File: config.mk
export PLATFORM = ihp-sg13g2
export DESIGN_NAME = spell_rambus_sram_flat
export DESIGN_NICKNAME = d
export VERILOG_FILES = /design/src/rtl/spell_rambus_sram_if.sv /design/src/rtl/spell_rambus_sram.sv /design/src/flat_wrapper.sv
export SDC_FILE = /design/constraint.sdc
export NUM_CORES = 1
export LEC_CHECK = 0
export ABC_CLOCK_PERIOD_IN_PS = 1300
export BUFFER_PORTS_ARGS = -buffer_cell sg13g2_buf_4
export CAP_MARGIN = 10
export CORE_ASPECT_RATIO = 0.8
export CORE_MARGIN = 20
export CORE_UTILIZATION = 54
export CTS_CLUSTER_DIAMETER = 30
export DETAILED_ROUTE_END_ITERATION = 8
export PLACE_DENSITY = 0.82
export SETUP_SLACK_MARGIN = 0.3
export SLEW_MARGIN = 15
export SYNTH_ARGS = -nofsm -noshare
export SYNTH_HDL_FRONTEND = slang
export SYNTH_SLANG_ARGS = --single-unit
File: constraint.sdc
create_clock -name wb_clk_i -period 1.3 [get_ports wb_clk_i]
set_input_delay 0.195 -clock wb_clk_i [delete_from_list [all_inputs] [get_ports wb_clk_i]]
set_output_delay 0.195 -clock wb_clk_i [all_outputs]
set_load 0.02 [all_outputs]
File: src/rtl/spell_rambus_sram_if.sv
// -----------------------------------------------------------------------------
// spell_rambus_sram_if
//   Wishbone classic bus between the spell core's RAMBus master port and the
//   byte-serialising SRAM slave.
//
//   i_wb_cyc   master -> slave  bus cycle
//   i_wb_stb   master -> slave  strobe
//   i_wb_we    master -> slave  1 = write, 0 = read
//   i_wb_sel   master -> slave  byte-lane select, bit k = bits [8k+7:8k]
//   i_wb_addr  master -> slave  byte address
//   i_wb_data  master -> slave  write data
//   o_wb_ack   slave -> master  single-cycle acknowledge
//   o_wb_data  slave -> master  read data, held until the next read completes
// -----------------------------------------------------------------------------
interface spell_rambus_sram_if;
   logic        i_wb_cyc;
   logic        i_wb_stb;
   logic        i_wb_we;
   logic [3:0]  i_wb_sel;
   logic [31:0] i_wb_addr;
   logic [31:0] i_wb_data;
   logic        o_wb_ack;
   logic [31:0] o_wb_data;

   modport master (
      output i_wb_cyc, i_wb_stb, i_wb_we, i_wb_sel, i_wb_addr, i_wb_data,
      input  o_wb_ack, o_wb_data
   );

   modport slave (
      input  i_wb_cyc, i_wb_stb, i_wb_we, i_wb_sel, i_wb_addr, i_wb_data,
      output o_wb_ack, o_wb_data
   );
endinterface

File: src/rtl/spell_rambus_sram.sv
// -----------------------------------------------------------------------------
// spell_rambus_sram
//   Serves 32-bit Wishbone word accesses from an 8-bit-wide SRAM macro by
//   splitting each word into up to four sequential byte accesses.
//
//   wb_clk_i     in   clock, rising edge
//   wb_rst_i     in   synchronous active-high reset
//   wb           slave modport of spell_rambus_sram_if (Wishbone side)
//   o_ram_en     out  macro access enable (active-high)
//   o_ram_we     out  macro write enable, only meaningful with o_ram_en
//   o_ram_addr   out  macro byte address = {word index, lane}
//   o_ram_wdata  out  macro write byte
//   i_ram_rdata  in   macro read byte, valid the cycle after its enable
// -----------------------------------------------------------------------------
module spell_rambus_sram #(
   parameter int WORD_AW = 7
) (
   input  logic                 wb_clk_i,
   input  logic                 wb_rst_i,
   spell_rambus_sram_if.slave   wb,
   output logic                 o_ram_en,
   output logic                 o_ram_we,
   output logic [WORD_AW+1:0]   o_ram_addr,
   output logic [7:0]           o_ram_wdata,
   input  logic [7:0]           i_ram_rdata
);

   typedef enum logic [1:0] {IDLE, WRITE, READ, ACK} state_t;

   state_t             state;
   logic [WORD_AW-1:0] word_q;   // latched word index
   logic [31:0]        data_q;   // latched write data
   logic [3:0]         pend_q;   // write lanes still to be issued
   logic [2:0]         step_q;   // cycles spent in READ

   // Lowest set lane of a 4-bit mask (mask assumed non-zero by callers).
   function automatic logic [1:0] low_lane(input logic [3:0] m);
      if (m[0])      return 2'd0;
      else if (m[1]) return 2'd1;
      else if (m[2]) return 2'd2;
      else           return 2'd3;
   endfunction

   function automatic logic [7:0] lane_byte(input logic [31:0] d, input logic [1:0] l);
      return d[{l, 3'b000} +: 8];
   endfunction

   logic [WORD_AW-1:0] req_word;
   logic [1:0]         req_lane;   // first selected lane of an incoming write
   logic [1:0]         pend_lane;  // next pending lane of the current write
   logic [1:0]         cap_lane;   // lane whose read byte arrives this cycle

   assign req_word  = wb.i_wb_addr[WORD_AW+1:2];
   assign req_lane  = low_lane(wb.i_wb_sel);
   assign pend_lane = low_lane(pend_q);
   // Enable for lane k is issued at step k-1, so its data arrives at step k+1.
   assign cap_lane  = step_q[1:0] - 2'd1;

   // Address bits outside the word index alias onto the same memory.
   logic unused_addr;
   assign unused_addr = ^{wb.i_wb_addr[31:WORD_AW+2], wb.i_wb_addr[1:0]};

   always_ff @(posedge wb_clk_i) begin
      // NOTE: every register here is assigned with <= so all of them update
      // from the same pre-edge values; mixing in = would make the result
      // depend on statement order.
      if (wb_rst_i) begin
         state        <= IDLE;
         word_q       <= '0;
         data_q       <= '0;
         pend_q       <= '0;
         step_q       <= '0;
         wb.o_wb_ack  <= 1'b0;
         wb.o_wb_data <= '0;
         o_ram_en     <= 1'b0;
         o_ram_we     <= 1'b0;
         o_ram_addr   <= '0;
         o_ram_wdata  <= '0;
      end else begin
         wb.o_wb_ack <= 1'b0;

         case (state)
            IDLE: begin
               o_ram_en <= 1'b0;
               o_ram_we <= 1'b0;
               if (wb.i_wb_cyc && wb.i_wb_stb) begin
                  word_q <= req_word;
                  data_q <= wb.i_wb_data;
                  step_q <= '0;
                  if (wb.i_wb_we) begin
                     if (wb.i_wb_sel == 4'b0000) begin
                        pend_q      <= '0;
                        wb.o_wb_ack <= 1'b1;
                        state       <= ACK;
                     end else begin
                        // First lane is issued straight from the request so
                        // the enable lands in cycle 1.
                        o_ram_en    <= 1'b1;
                        o_ram_we    <= 1'b1;
                        o_ram_addr  <= {req_word, req_lane};
                        o_ram_wdata <= lane_byte(wb.i_wb_data, req_lane);
                        pend_q      <= wb.i_wb_sel & ~(4'b0001 << req_lane);
                        state       <= WRITE;
                     end
                  end else begin
                     o_ram_en   <= 1'b1;
                     o_ram_addr <= {req_word, 2'd0};
                     state      <= READ;
                  end
               end
            end

            WRITE: begin
               if (!wb.i_wb_cyc) begin
                  o_ram_en <= 1'b0;
                  o_ram_we <= 1'b0;
                  state    <= IDLE;
               end else if (pend_q != 4'b0000) begin
                  o_ram_en    <= 1'b1;
                  o_ram_we    <= 1'b1;
                  o_ram_addr  <= {word_q, pend_lane};
                  o_ram_wdata <= lane_byte(data_q, pend_lane);
                  pend_q      <= pend_q & ~(4'b0001 << pend_lane);
               end else begin
                  o_ram_en    <= 1'b0;
                  o_ram_we    <= 1'b0;
                  wb.o_wb_ack <= 1'b1;
                  state       <= ACK;
               end
            end

            READ: begin
               if (!wb.i_wb_cyc) begin
                  o_ram_en <= 1'b0;
                  state    <= IDLE;
               end else begin
                  step_q <= step_q + 3'd1;
                  // Steps 0..2 issue lanes 1..3; lane 0 was issued from IDLE.
                  if (step_q < 3'd3) begin
                     o_ram_en   <= 1'b1;
                     o_ram_addr <= {word_q, step_q[1:0] + 2'd1};
                  end else begin
                     o_ram_en <= 1'b0;
                  end
                  if (step_q != 3'd0) begin
                     wb.o_wb_data[{cap_lane, 3'b000} +: 8] <= i_ram_rdata;
                  end
                  if (step_q == 3'd4) begin
                     wb.o_wb_ack <= 1'b1;
                     state       <= ACK;
                  end
               end
            end

            ACK: begin
               // Strobe is deliberately not sampled here.
               o_ram_en <= 1'b0;
               o_ram_we <= 1'b0;
               state    <= IDLE;
            end

            default: state <= IDLE;
         endcase
      end
   end

endmodule

File: src/flat_wrapper.sv
// flat-port wrapper written by rule: the top's interface ports become plain ports
module spell_rambus_sram_flat 
#(
   parameter int WORD_AW = 7
)
  (wb_clk_i, wb_rst_i, o_ram_en, o_ram_we, o_ram_addr, o_ram_wdata, i_ram_rdata, wb_i_wb_cyc, wb_i_wb_stb, wb_i_wb_we, wb_i_wb_sel, wb_i_wb_addr, wb_i_wb_data, wb_o_wb_ack, wb_o_wb_data);
  spell_rambus_sram_if wb_i ();
  input  logic wb_clk_i;
  input  logic wb_rst_i;
  output logic o_ram_en;
  output logic o_ram_we;
  output logic [WORD_AW+1:0] o_ram_addr;
  output logic [7:0] o_ram_wdata;
  input  logic [7:0] i_ram_rdata;
  input wire logic [$bits(wb_i.i_wb_cyc)-1:0] wb_i_wb_cyc;
  input wire logic [$bits(wb_i.i_wb_stb)-1:0] wb_i_wb_stb;
  input wire logic [$bits(wb_i.i_wb_we)-1:0] wb_i_wb_we;
  input wire logic [$bits(wb_i.i_wb_sel)-1:0] wb_i_wb_sel;
  input wire logic [$bits(wb_i.i_wb_addr)-1:0] wb_i_wb_addr;
  input wire logic [$bits(wb_i.i_wb_data)-1:0] wb_i_wb_data;
  output wire logic [$bits(wb_i.o_wb_ack)-1:0] wb_o_wb_ack;
  output wire logic [$bits(wb_i.o_wb_data)-1:0] wb_o_wb_data;
  assign wb_i.i_wb_cyc = wb_i_wb_cyc;
  assign wb_i.i_wb_stb = wb_i_wb_stb;
  assign wb_i.i_wb_we = wb_i_wb_we;
  assign wb_i.i_wb_sel = wb_i_wb_sel;
  assign wb_i.i_wb_addr = wb_i_wb_addr;
  assign wb_i.i_wb_data = wb_i_wb_data;
  assign wb_o_wb_ack = wb_i.o_wb_ack;
  assign wb_o_wb_data = wb_i.o_wb_data;
  spell_rambus_sram #(.WORD_AW(WORD_AW)) u_core (.wb_clk_i(wb_clk_i), .wb_rst_i(wb_rst_i), .wb(wb_i), .o_ram_en(o_ram_en), .o_ram_we(o_ram_we), .o_ram_addr(o_ram_addr), .o_ram_wdata(o_ram_wdata), .i_ram_rdata(i_ram_rdata));
endmodule
==> flow_summary.ini, run 1 <==
[power_and_ir_drop]
ir_drop_mv = 7.19
power.internal_uw = 6110
power_uw = 7390
p_sw_uw = 1290
p_seq_share_pct = 53.2
p_leak_uw = 0.300
cellPowerDensity_nw_per_um2 = 572
sw_frac_of_total_pct = 17.4
combPwrFrac_pct = 9.8
clkPwrFrac_pct = 37.0

[timing]
finClkSkew_ns = 0.0145
hold_viol_final = 0
drv_fanout = 1
period_minus_slack_ns = 1.27
max_slew_margin_pct = 88.3
timing.hold.ws_ns = 0.0744
rsz0062_at_grt = true
drv_slew = 0
post-route-period-util_pct = 97.3
fmax_mhz = 790
setup_violations = 0
tightest_slew_ns = 0.294

[yosys]
ys_seq_elements = 91
synth_commonest_cells = nand2_1 (119), dfrbpq_1 (91), a21oi_1 (88), o21ai_1 (65), nand2b_1 (44)
synth_cell_types = 31
yosys_warnings = 1
synth_most_common_cell = nand2_1
avgSynthCellArea_sq_um = 15.7
synthFlopType = dfrbpq_1
seq_area_frac_synth_pct = 50.5
synth_area_sq_um = 8830
synth.largest_area_cell = dfrbpq_1
synth_cells = 563
yosys.area.top_type_share_pct = 50.5
yosys-top-cells-area = dfrbpq_1 (50%), nand2_1 (9.8%), a21oi_1 (9.0%)

[routing]
drt-pass1-iter-count = 4
num_vias = 4930
avgViaCountPerCell = 5.93
routed_wirelength_mm = 23.6
wire_per_inst_microns = 28.4
drt_iter0_markers = 343
drc = 0
ant_nets = 0

[worst_setup_path]
path_max_fanout = 8
worst-setup-path-type = reg2reg
r2r_setup_slack_ns = 0.03
worst_ep_arrival_time_ns = 1.43
end_kind = register
crit_required_ns = 1.46
cp-start-kind = register

[clock_network]
cts.sinks = 91
cts_tree = done
htree_num_levels = 4
clockBufferDepth = 2
clk_pin_slew_worst_paths_ns = 0.03
numCtsBuffers = 17
clock-root-buffer = buf_8
clk_latency_ns = 0.30

[layout]
seqCellArea_sq_um = 4460
drive_gt1_share_pct = 33.3
multi_input_area_sq_um = 4170
layout.nets = 909
syn_to_final_growth_pct = 46.4
diodes = 0
fin_util_pct = 82.7
stdcell_area_sq_um = 12900
fillCellCount = 522

[floorplan]
die_area_sq_um = 28200
rows = 29
num_io_pins = 133
die_h_microns = 154
core_sq_um = 15600
tap-cell-count = 0
initial_utilization_pct = 56.5
fp.dieW_microns = 183

[global_routing]
grt-ovfl-total = 0
grt_max_degree = 17
grt_usage_pct = 10.1
grt_pass1_wl_mm = 32.5
grt_pass1_vias = 4749
antenna_found_initial = 0

[placement]
portBuffers = 107
dp_hpwl_mm = 15.9
place_congestion = 0.506
postPlaceCellArea_sq_um = 11000

[outcome]
violations = fanout limit
run_status = finished with violations

[min_path]
min_path_type = in2reg

[run]
cap_violations = 0
[cell usage in the layout, fill, tap and decap left out]
master,count
nand2_2,46
dfrbpq_1,89
a22oi_1,3
nand3b_1,2
nor2_1,9
inv_2,1
a21o_1,3
and3_1,1
buf_2,20
a21oi_1,51
nand2_1,73
tiehi,91
nand4_1,1
nor2b_2,6
buf_16,18
o21ai_1,65
buf_8,24
nor3_2,4
buf_1,50
nor2b_1,5
a21oi_2,39
nor2_2,6
buf_4,110
or3_1,1
nor3_1,3
mux2_1,23
and2_1,3
nor4_2,1
a221oi_1,2
inv_1,18
or2_1,1
dfrbpq_2,2
nand2b_1,44
nand3_1,16
[kinds of logic after synthesis]
family,Yosys count,share of synthesized area [%]
compound gates,163,17.2
buf+inv,63,6.84
flops,91,50.5
mux,23,4.73
other cells,1,0.0822
simple gates,222,20.7
[what timing repair did]
action	in CTS	in global routing
gates resized for setup	73	89
setup endpoints to repair	86	86
hold buffers	0	0
setup buffers	19	13
pin swaps	21	48
[through the flow]
stage          instances  TNS (ns)  setup WS, ns
5_1_grt              831    -0.139       -0.0247
2_1_floorplan        653         0         0.232
4_1_cts              818         0        0.0348
3_3_place_gp         777         0        0.0470
3_5_place_dp         777         0       0.00190
6_report             831         0        0.0345
[final timing paths]
path | startpoint | to | cells past startpoint
worst max-delay path | u_core.step_q[0] | u_core.o_ram_addr[6] | 7
worst min-delay path | wb_i_wb_data[14] | u_core.data_q[14] | 3
worst max register to register | u_core.step_q[0] | u_core.o_ram_addr[6] | 7
worst min register to register | u_core.data_q[15] | u_core.data_q[15] | 2
[per-layer routing]
metal   routed length (microns)  global-route usage [%]
Metal2                    12500                    26.1
Metal3                     9460                    15.4
Metal4                     1630                   0.353
Metal5                        4                       0
[critical path, stage by stage, from the launching register on]
cell and delay (ns):
dfrbpq_1 0.24, nand2_1 0.09, nand3_1 0.13, a221oi_1 0.29, buf_8 0.17, buf_16 0.08, nand2b_1 0.07, a21oi_2 0.05
[layout make-up]
| class | instances | share of cell area (%) |
|---|---|---|
| clock buffer | 17 | 5.80 |
| clock inverter | 5 | 0.211 |
| inverter | 14 | 0.604 |
| multi-input combinational | 408 | 32.3 |
| sequential | 91 | 34.5 |
| tie | 91 | 5.11 |
| timing repair buffer | 205 | 21.5 |
[flip-flops by register name (all words and copies together), names as in the netlist]
| name | cells |
|---|---|
| u_core.o_ram_addr | 9 |
| u_core.word_q | 7 |
| u_core.o_ram_we | 1 |
| u_core.pend_q | 3 |
| u_core.state | 2 |
| u_core.wb.o_wb_ack | 1 |
| u_core.o_ram_en | 1 |
| u_core.o_ram_wdata | 8 |
| u_core.step_q | 3 |
| u_core.data_q | 24 |
| u_core.wb.o_wb_data | 32 |
[power by group through the flow]
stage / registers [uW] / logic (uW) / clock network, uW
after floorplan: 3970 / 334 / 0
after global placement: 3960 / 550 / 0
after detailed placement: 3960 / 567 / 0
after CTS: 3930 / 634 / 2730
after global routing: 3940 / 782 / 2840
final: 3930 / 727 / 2730
(Power assumes the default switching activity.)
==> run 2: changes to the inputs <==
--- a/config.mk
+++ b/config.mk
@@ -10,10 +10,12 @@
 export CAP_MARGIN = 10
 export CORE_ASPECT_RATIO = 0.8
 export CORE_MARGIN = 20
-export CORE_UTILIZATION = 54
+export CORE_UTILIZATION = 55
+export CTS_BUF_LIST = sg13g2_buf_4
 export CTS_CLUSTER_DIAMETER = 30
 export DETAILED_ROUTE_END_ITERATION = 8
-export PLACE_DENSITY = 0.82
+export PLACE_DENSITY = 0.83
+export RECOVER_POWER = 100
 export SETUP_SLACK_MARGIN = 0.3
 export SLEW_MARGIN = 15
 export SYNTH_ARGS = -nofsm -noshare
==> flow_summary.ini, run 2 (synthesized netlist as in run 1, its figures left out) <==
[outcome]
run_status = finished with violations
violations = fanout limit

[power_and_ir_drop]
p_seq_share_pct = 69.2
p_sw_uw = 991
cellPowerDensity_nw_per_um2 = 487
power_uw = 5650
ir_drop_mv = 5.50
sw_frac_of_total_pct = 17.5
power.internal_uw = 4660
p_leak_uw = 0.312
combPwrFrac_pct = 11.0
clkPwrFrac_pct = 19.8

[clock_network]
clk_latency_ns = 0.29
clock-root-buffer = buf_4
cts.sinks = 91
hold_buffers = 0
htree_num_levels = 4
numCtsBuffers = 17
clockBufferDepth = 2
clk_pin_slew_worst_paths_ns = 0.06
cts_tree = done

[worst_setup_path]
r2r.worst_path.cells = 9
r2r-start = u_core.state[1]
end_kind = register
crit_chain = buf_1, buf_16, nor2b_2, buf_1, buf_1, o21ai_1, nand2b_1, buf_4, o21ai_1
startpoint = u_core.state[1]
critPathMaxStageDelay_ns = 0.28
path_max_fanout = 8
worst_ep_arrival_time_ns = 1.37
cp_num_cells = 9
crit_top_cell = buf_1
critical-path-top-delay-family = buffers and inverters
crit_required_ns = 1.46
crit_slowest_cell = dfrbpq_1
worst-setup-path-type = reg2reg
cp-start-kind = register
critPathBufInv = 5

[global_routing]
grt-ovfl-total = 0
grt_pass1_vias = 4719
grt_max_degree = 17
antenna_found_initial = 0
grt_usage_pct = 9.48
grt_pass1_wl_mm = 30.6

[floorplan]
die_area_sq_um = 27900
initial_utilization_pct = 57.1
fp.dieW_microns = 182
die_h_microns = 153
num_io_pins = 133
core_sq_um = 15500
tap-cell-count = 0
rows = 29

[layout]
final_cell_mix = buf_1 (116), nand2_1 (107), tiehi (91)
stdcell_area_sq_um = 11600
regMostFlops = u_core.wb.o_wb_data
layout.nets = 910
drive_gt1_share_pct = 17.4
layout_commonest_cell = buf_1
fillCellCount = 702
syn_to_final_growth_pct = 31.4
largest_reg_flops = 32
diodes = 0
largestRegisters = u_core.wb.o_wb_data (32), u_core.data_q (24), u_core.o_ram_addr (9)

[placement]
postPlaceCellArea_sq_um = 11000
place_ws_ns = 0.0386
dp_hpwl_mm = 15.4
place_congestion = 0.508
portBuffers = 107

[timing]
setup_ws_ns = 0.0922
rsz0062_at_grt = true
drv_slew = 0
drv_fanout = 1
tightest_slew_ns = 0.191
setup_violations = 0
post-route-period-util_pct = 92.9
max_slew_margin_pct = 92.4
fmax_mhz = 828
period_minus_slack_ns = 1.21
hold_viol_final = 0
tns_ns = 0
finClkSkew_ns = 0.0122

[run]
cap_violations = 0

[min_path]
min_path_type = in2reg
whs_path_depth = 3
min-delay-start = wb_i_wb_data[8]

[routing]
drt-pass1-iter-count = 5
num_vias = 4677
routed_wirelength_mm = 20.9
avgViaCountPerCell = 5.62
wire_per_inst_microns = 25.1
drc = 0
ant_nets = 0
drt_iter0_markers = 276
==> run 2: cell count changes in the layout (fill, tap and decap cells not counted), moves of 4 or more <==
cell,change
nor2_2,-4
a21oi_2,-31
nand2_2,-34
buf_2,-8
a21oi_1,+31
buf_1,+66
nor2_1,+4
buf_16,-16
buf_8,-12
nand2_1,+34
buf_4,-29
==> run 2: what timing repair did <==
item,in CTS,in global routing
gates resized for setup,42,41
endpoints found under the setup margin,84,88
setup buffers,18,16
pin swaps,19,19
endpoints found under the hold margin,0,0
==> run 2: path summary, 6_finish.rpt <==
check	slack (ns)	to
max	0.09	u_core.o_ram_wdata[5]
min	0.07	u_core.data_q[8]
max reg2reg	0.09	u_core.o_ram_wdata[5]
min reg2reg	0.30	u_core.data_q[10]
==> run 2: worst min-delay path: stages <==
cell and delay (ns):
buf_4 0.06, nand2_1 0.03, a21oi_1 0.05
==> run 2: power by group through the flow <==
stage,Combinational (uW),Sequential (uW),Clock [uW]
2_1_floorplan,334,3970,0
3_3_place_gp,544,3960,0
3_5_place_dp,559,3970,0
4_1_cts,605,3910,1140
5_1_grt,671,3910,1250
6_report,619,3910,1120
==> run 2: through the flow <==
step	cells	util, %	hold slack [ns]
3_3_place_gp	776	71.3	0.284
6_report	832	75.0	0.0713
5_1_grt	832	75.0	0.0390
2_1_floorplan	653	-	0.275
4_1_cts	816	75.2	0.0598
3_5_place_dp	776	71.3	0.287
==> run 2: cell type report <==
type / count / area, sq um / area share, %
clock inverter: 5 / 27.2 / 0.235
timing repair buffer: 206 / 2250 / 19.4
clock buffer: 17 / 247 / 2.13
multi-input combinational: 408 / 3860 / 33.3
inverter: 14 / 78.0 / 0.673
sequential: 91 / 4470 / 38.5
tie: 91 / 660 / 5.69
==> run 2: per-layer routing <==
metal   global-route usage (%)  wire length, microns  share of wire, %  vias to the layer above
Metal4                   0.145                  1030               5.0                        4
Metal3                    15.2                  8830                42                      169
Metal5                  0.0125                    34              0.16                        -
Metal2                    23.5                 11000                53                     2103
Metal1                       -                     -                 -                     2401
==> run 3: changes to the inputs <==
--- a/config.mk
+++ b/config.mk
@@ -5,6 +5,7 @@
 export SDC_FILE = /design/constraint.sdc
 export NUM_CORES = 1
 export LEC_CHECK = 0
+export ABC_AREA = 1
 export ABC_CLOCK_PERIOD_IN_PS = 1300
 export BUFFER_PORTS_ARGS = -buffer_cell sg13g2_buf_4
 export CAP_MARGIN = 10
@@ -14,7 +15,7 @@
 export CTS_BUF_LIST = sg13g2_buf_4
 export CTS_CLUSTER_DIAMETER = 30
 export DETAILED_ROUTE_END_ITERATION = 8
-export PLACE_DENSITY = 0.83
+export PLACE_DENSITY = 0.84
 export RECOVER_POWER = 100
 export SETUP_SLACK_MARGIN = 0.3
 export SLEW_MARGIN = 15
==> flow_summary.ini, run 3 <==
[outcome]
run_status = finished with violations
violations = fanout limit

[layout]
fin_cells = 898
stdcell_area_sq_um = 11900
drive_gt1_share_pct = 21.6
syn_to_final_growth_pct = 35.1
final_cell_mix = inv_1 (116), buf_1 (116), o21ai_1 (103)
largest_reg_flops = 32
diodes = 0
regMostFlops = u_core.wb.o_wb_data
layout.nets = 966
largestRegisters = u_core.wb.o_wb_data (32), u_core.data_q (24), u_core.o_ram_addr (9)
fillCellCount = 656

[timing]
fmax_mhz = 806
max_slew_margin_pct = 90.2
rsz0062_at_grt = true
hold_viol_final = 0
setup_violations = 0
period_minus_slack_ns = 1.24
tightest_slew_ns = 0.245
setup_ws_ns = 0.0589
drv_fanout = 1
timing.hold.ws_ns = 0.0957
drv_slew = 0
finClkSkew_ns = 0.00801
post-route-period-util_pct = 95.5

[clock_network]
clockBufferDepth = 2
clock-root-buffer = buf_4
cts.sinks = 91
cts_tree = done
clk_latency_ns = 0.29
clk_pin_slew_worst_paths_ns = 0.06
htree_num_levels = 4
numCtsBuffers = 17

[yosys]
ys_seq_elements = 91
synthFlopType = dfrbpq_1
synth_cells = 604
avgSynthCellArea_sq_um = 14.5
seq_area_frac_synth_pct = 50.8
yosys.area.top_type_share_pct = 50.8
synth.largest_area_cell = dfrbpq_1
yosys-top-cells-area = dfrbpq_1 (51%), o21ai_1 (11%), a21oi_1 (9.5%)
synth_area_sq_um = 8780
synth_commonest_cells = inv_1 (105), o21ai_1 (103), a21oi_1 (92), dfrbpq_1 (91), nand2_1 (49)
synth_most_common_cell = inv_1
yosys_warnings = 1
synth_cell_types = 25

[routing]
drt-pass1-iter-count = 5
wire_per_inst_microns = 24.3
avgViaCountPerCell = 5.54
drc = 0
routed_wirelength_mm = 21.8
num_vias = 4975
ant_nets = 0
drt_iter0_markers = 334

[power_and_ir_drop]
p_leak_uw = 0.304
ir_drop_mv = 16.6
cellPowerDensity_nw_per_um2 = 749

[min_path]
min_path_type = in2reg

[worst_setup_path]
crit_required_ns = 1.46
end_kind = register
worst_ep_arrival_time_ns = 1.40
worst-setup-path-type = reg2reg
path_max_fanout = 4
cp-start-kind = register

[placement]
placedCellCount = 827
dp_hpwl_mm = 15.3
postPlaceCellArea_sq_um = 11100
portBuffers = 107
place_ws_ns = 0.0529
place_congestion = 0.571

[run]
cap_violations = 0

[global_routing]
grt_usage_pct = 9.66
grt_max_degree = 17
grt_pass1_vias = 4738
grt_pass1_wl_mm = 30.9
antenna_found_initial = 0
grt-ovfl-total = 0

[floorplan]
fp.dieW_microns = 181
initial_utilization_pct = 56.9
rows = 29
die_area_sq_um = 27700
num_io_pins = 133
tap-cell-count = 0
die_h_microns = 153
core_sq_um = 15400
## run 3: changes by cell type in the layout (fill, tap and decap cells not counted), moves of 6 or more
cell / change
nand3_1: +6
nand2b_1: -37
nand2_1: -66
nor2_1: +7
a21oi_2: +13
buf_2: +8
buf_4: -6
nor2_2: +17
inv_1: +98
nor3_2: +10
mux2_1: -23
o21ai_1: +38
nor2b_1: +9
## run 3: kinds of logic after synthesis
group                  count (synthesis)  share of synthesized area, %
other                                  1                        0.0827
and+or+nand+nor                      160                          15.7
AOI/OAI and AO/OA                    203                          21.4
buffers and inverters                149                          12.0
DFF                                   91                          50.8
## run 3: path summary, 6_finish.rpt
kind                            from                      end  slack, ns  cells past startpoint
min                 wb_i_wb_data[31]        u_core.data_q[31]        0.1                      3
min reg2reg  u_core.wb.o_wb_data[14]  u_core.wb.o_wb_data[14]       0.29                      2
max reg2reg          u_core.state[1]         u_core.pend_q[2]       0.06                     10
max                  u_core.state[1]         u_core.pend_q[2]       0.06                     10
## run 3: where the power goes
group / switching [uW] / internal, uW
clock: 677 / 513
combinational: 1770 / 1270
sequential: 194 / 4460
total: 2640 / 6240
## run 3: routing by layer
layer | up-vias | wire length [microns] | track usage [%]
Metal5 | - | 31 | 0
Metal4 | 5 | 1590 | 0.277
Metal3 | 269 | 9020 | 14.6
Metal2 | 2197 | 11200 | 25.0
Metal1 | 2504 | - | -
## run 3: cell type report
class	count	area, sq um	area share (%)
Timing Repair Buffer	211	2290	19.3
Multi-Input combinational cell	363	3480	29.3
Tie cell	91	660	5.57
Sequential cell	91	4460	37.6
Inverter	110	644	5.43
Clock buffer	17	247	2.08
Clock inverter	15	81.6	0.688
## run 3: repair_timing
action / 4_1_cts / 5_1_grt
setup buffers: 27 / 12
hold buffers: 0 / 0
gates resized for setup: 47 / 56
pin swaps: 15 / 24
setup endpoints to repair: 74 / 89
## run 3: stage by stage
stage	TNS, ns	util [%]	total power [uW]
after floorplan	0	-	6190
after global placement	0	71.7	6930
after detailed placement	0	71.7	7030
after CTS	0	76.5	8510
after global routing	-0.00157	76.9	9260
final	0	76.9	8880
## run 3: critical path, stage by stage (launching register included)
cell and delay, ns:
dfrbpq_2 0.23, buf_1 0.10, nor2_2 0.08, nand2_2 0.07, inv_2 0.03, nor3_2 0.13
buf_2 0.14, nand2_2 0.11, inv_4 0.05, nand2b_1 0.09, a21oi_2 0.09
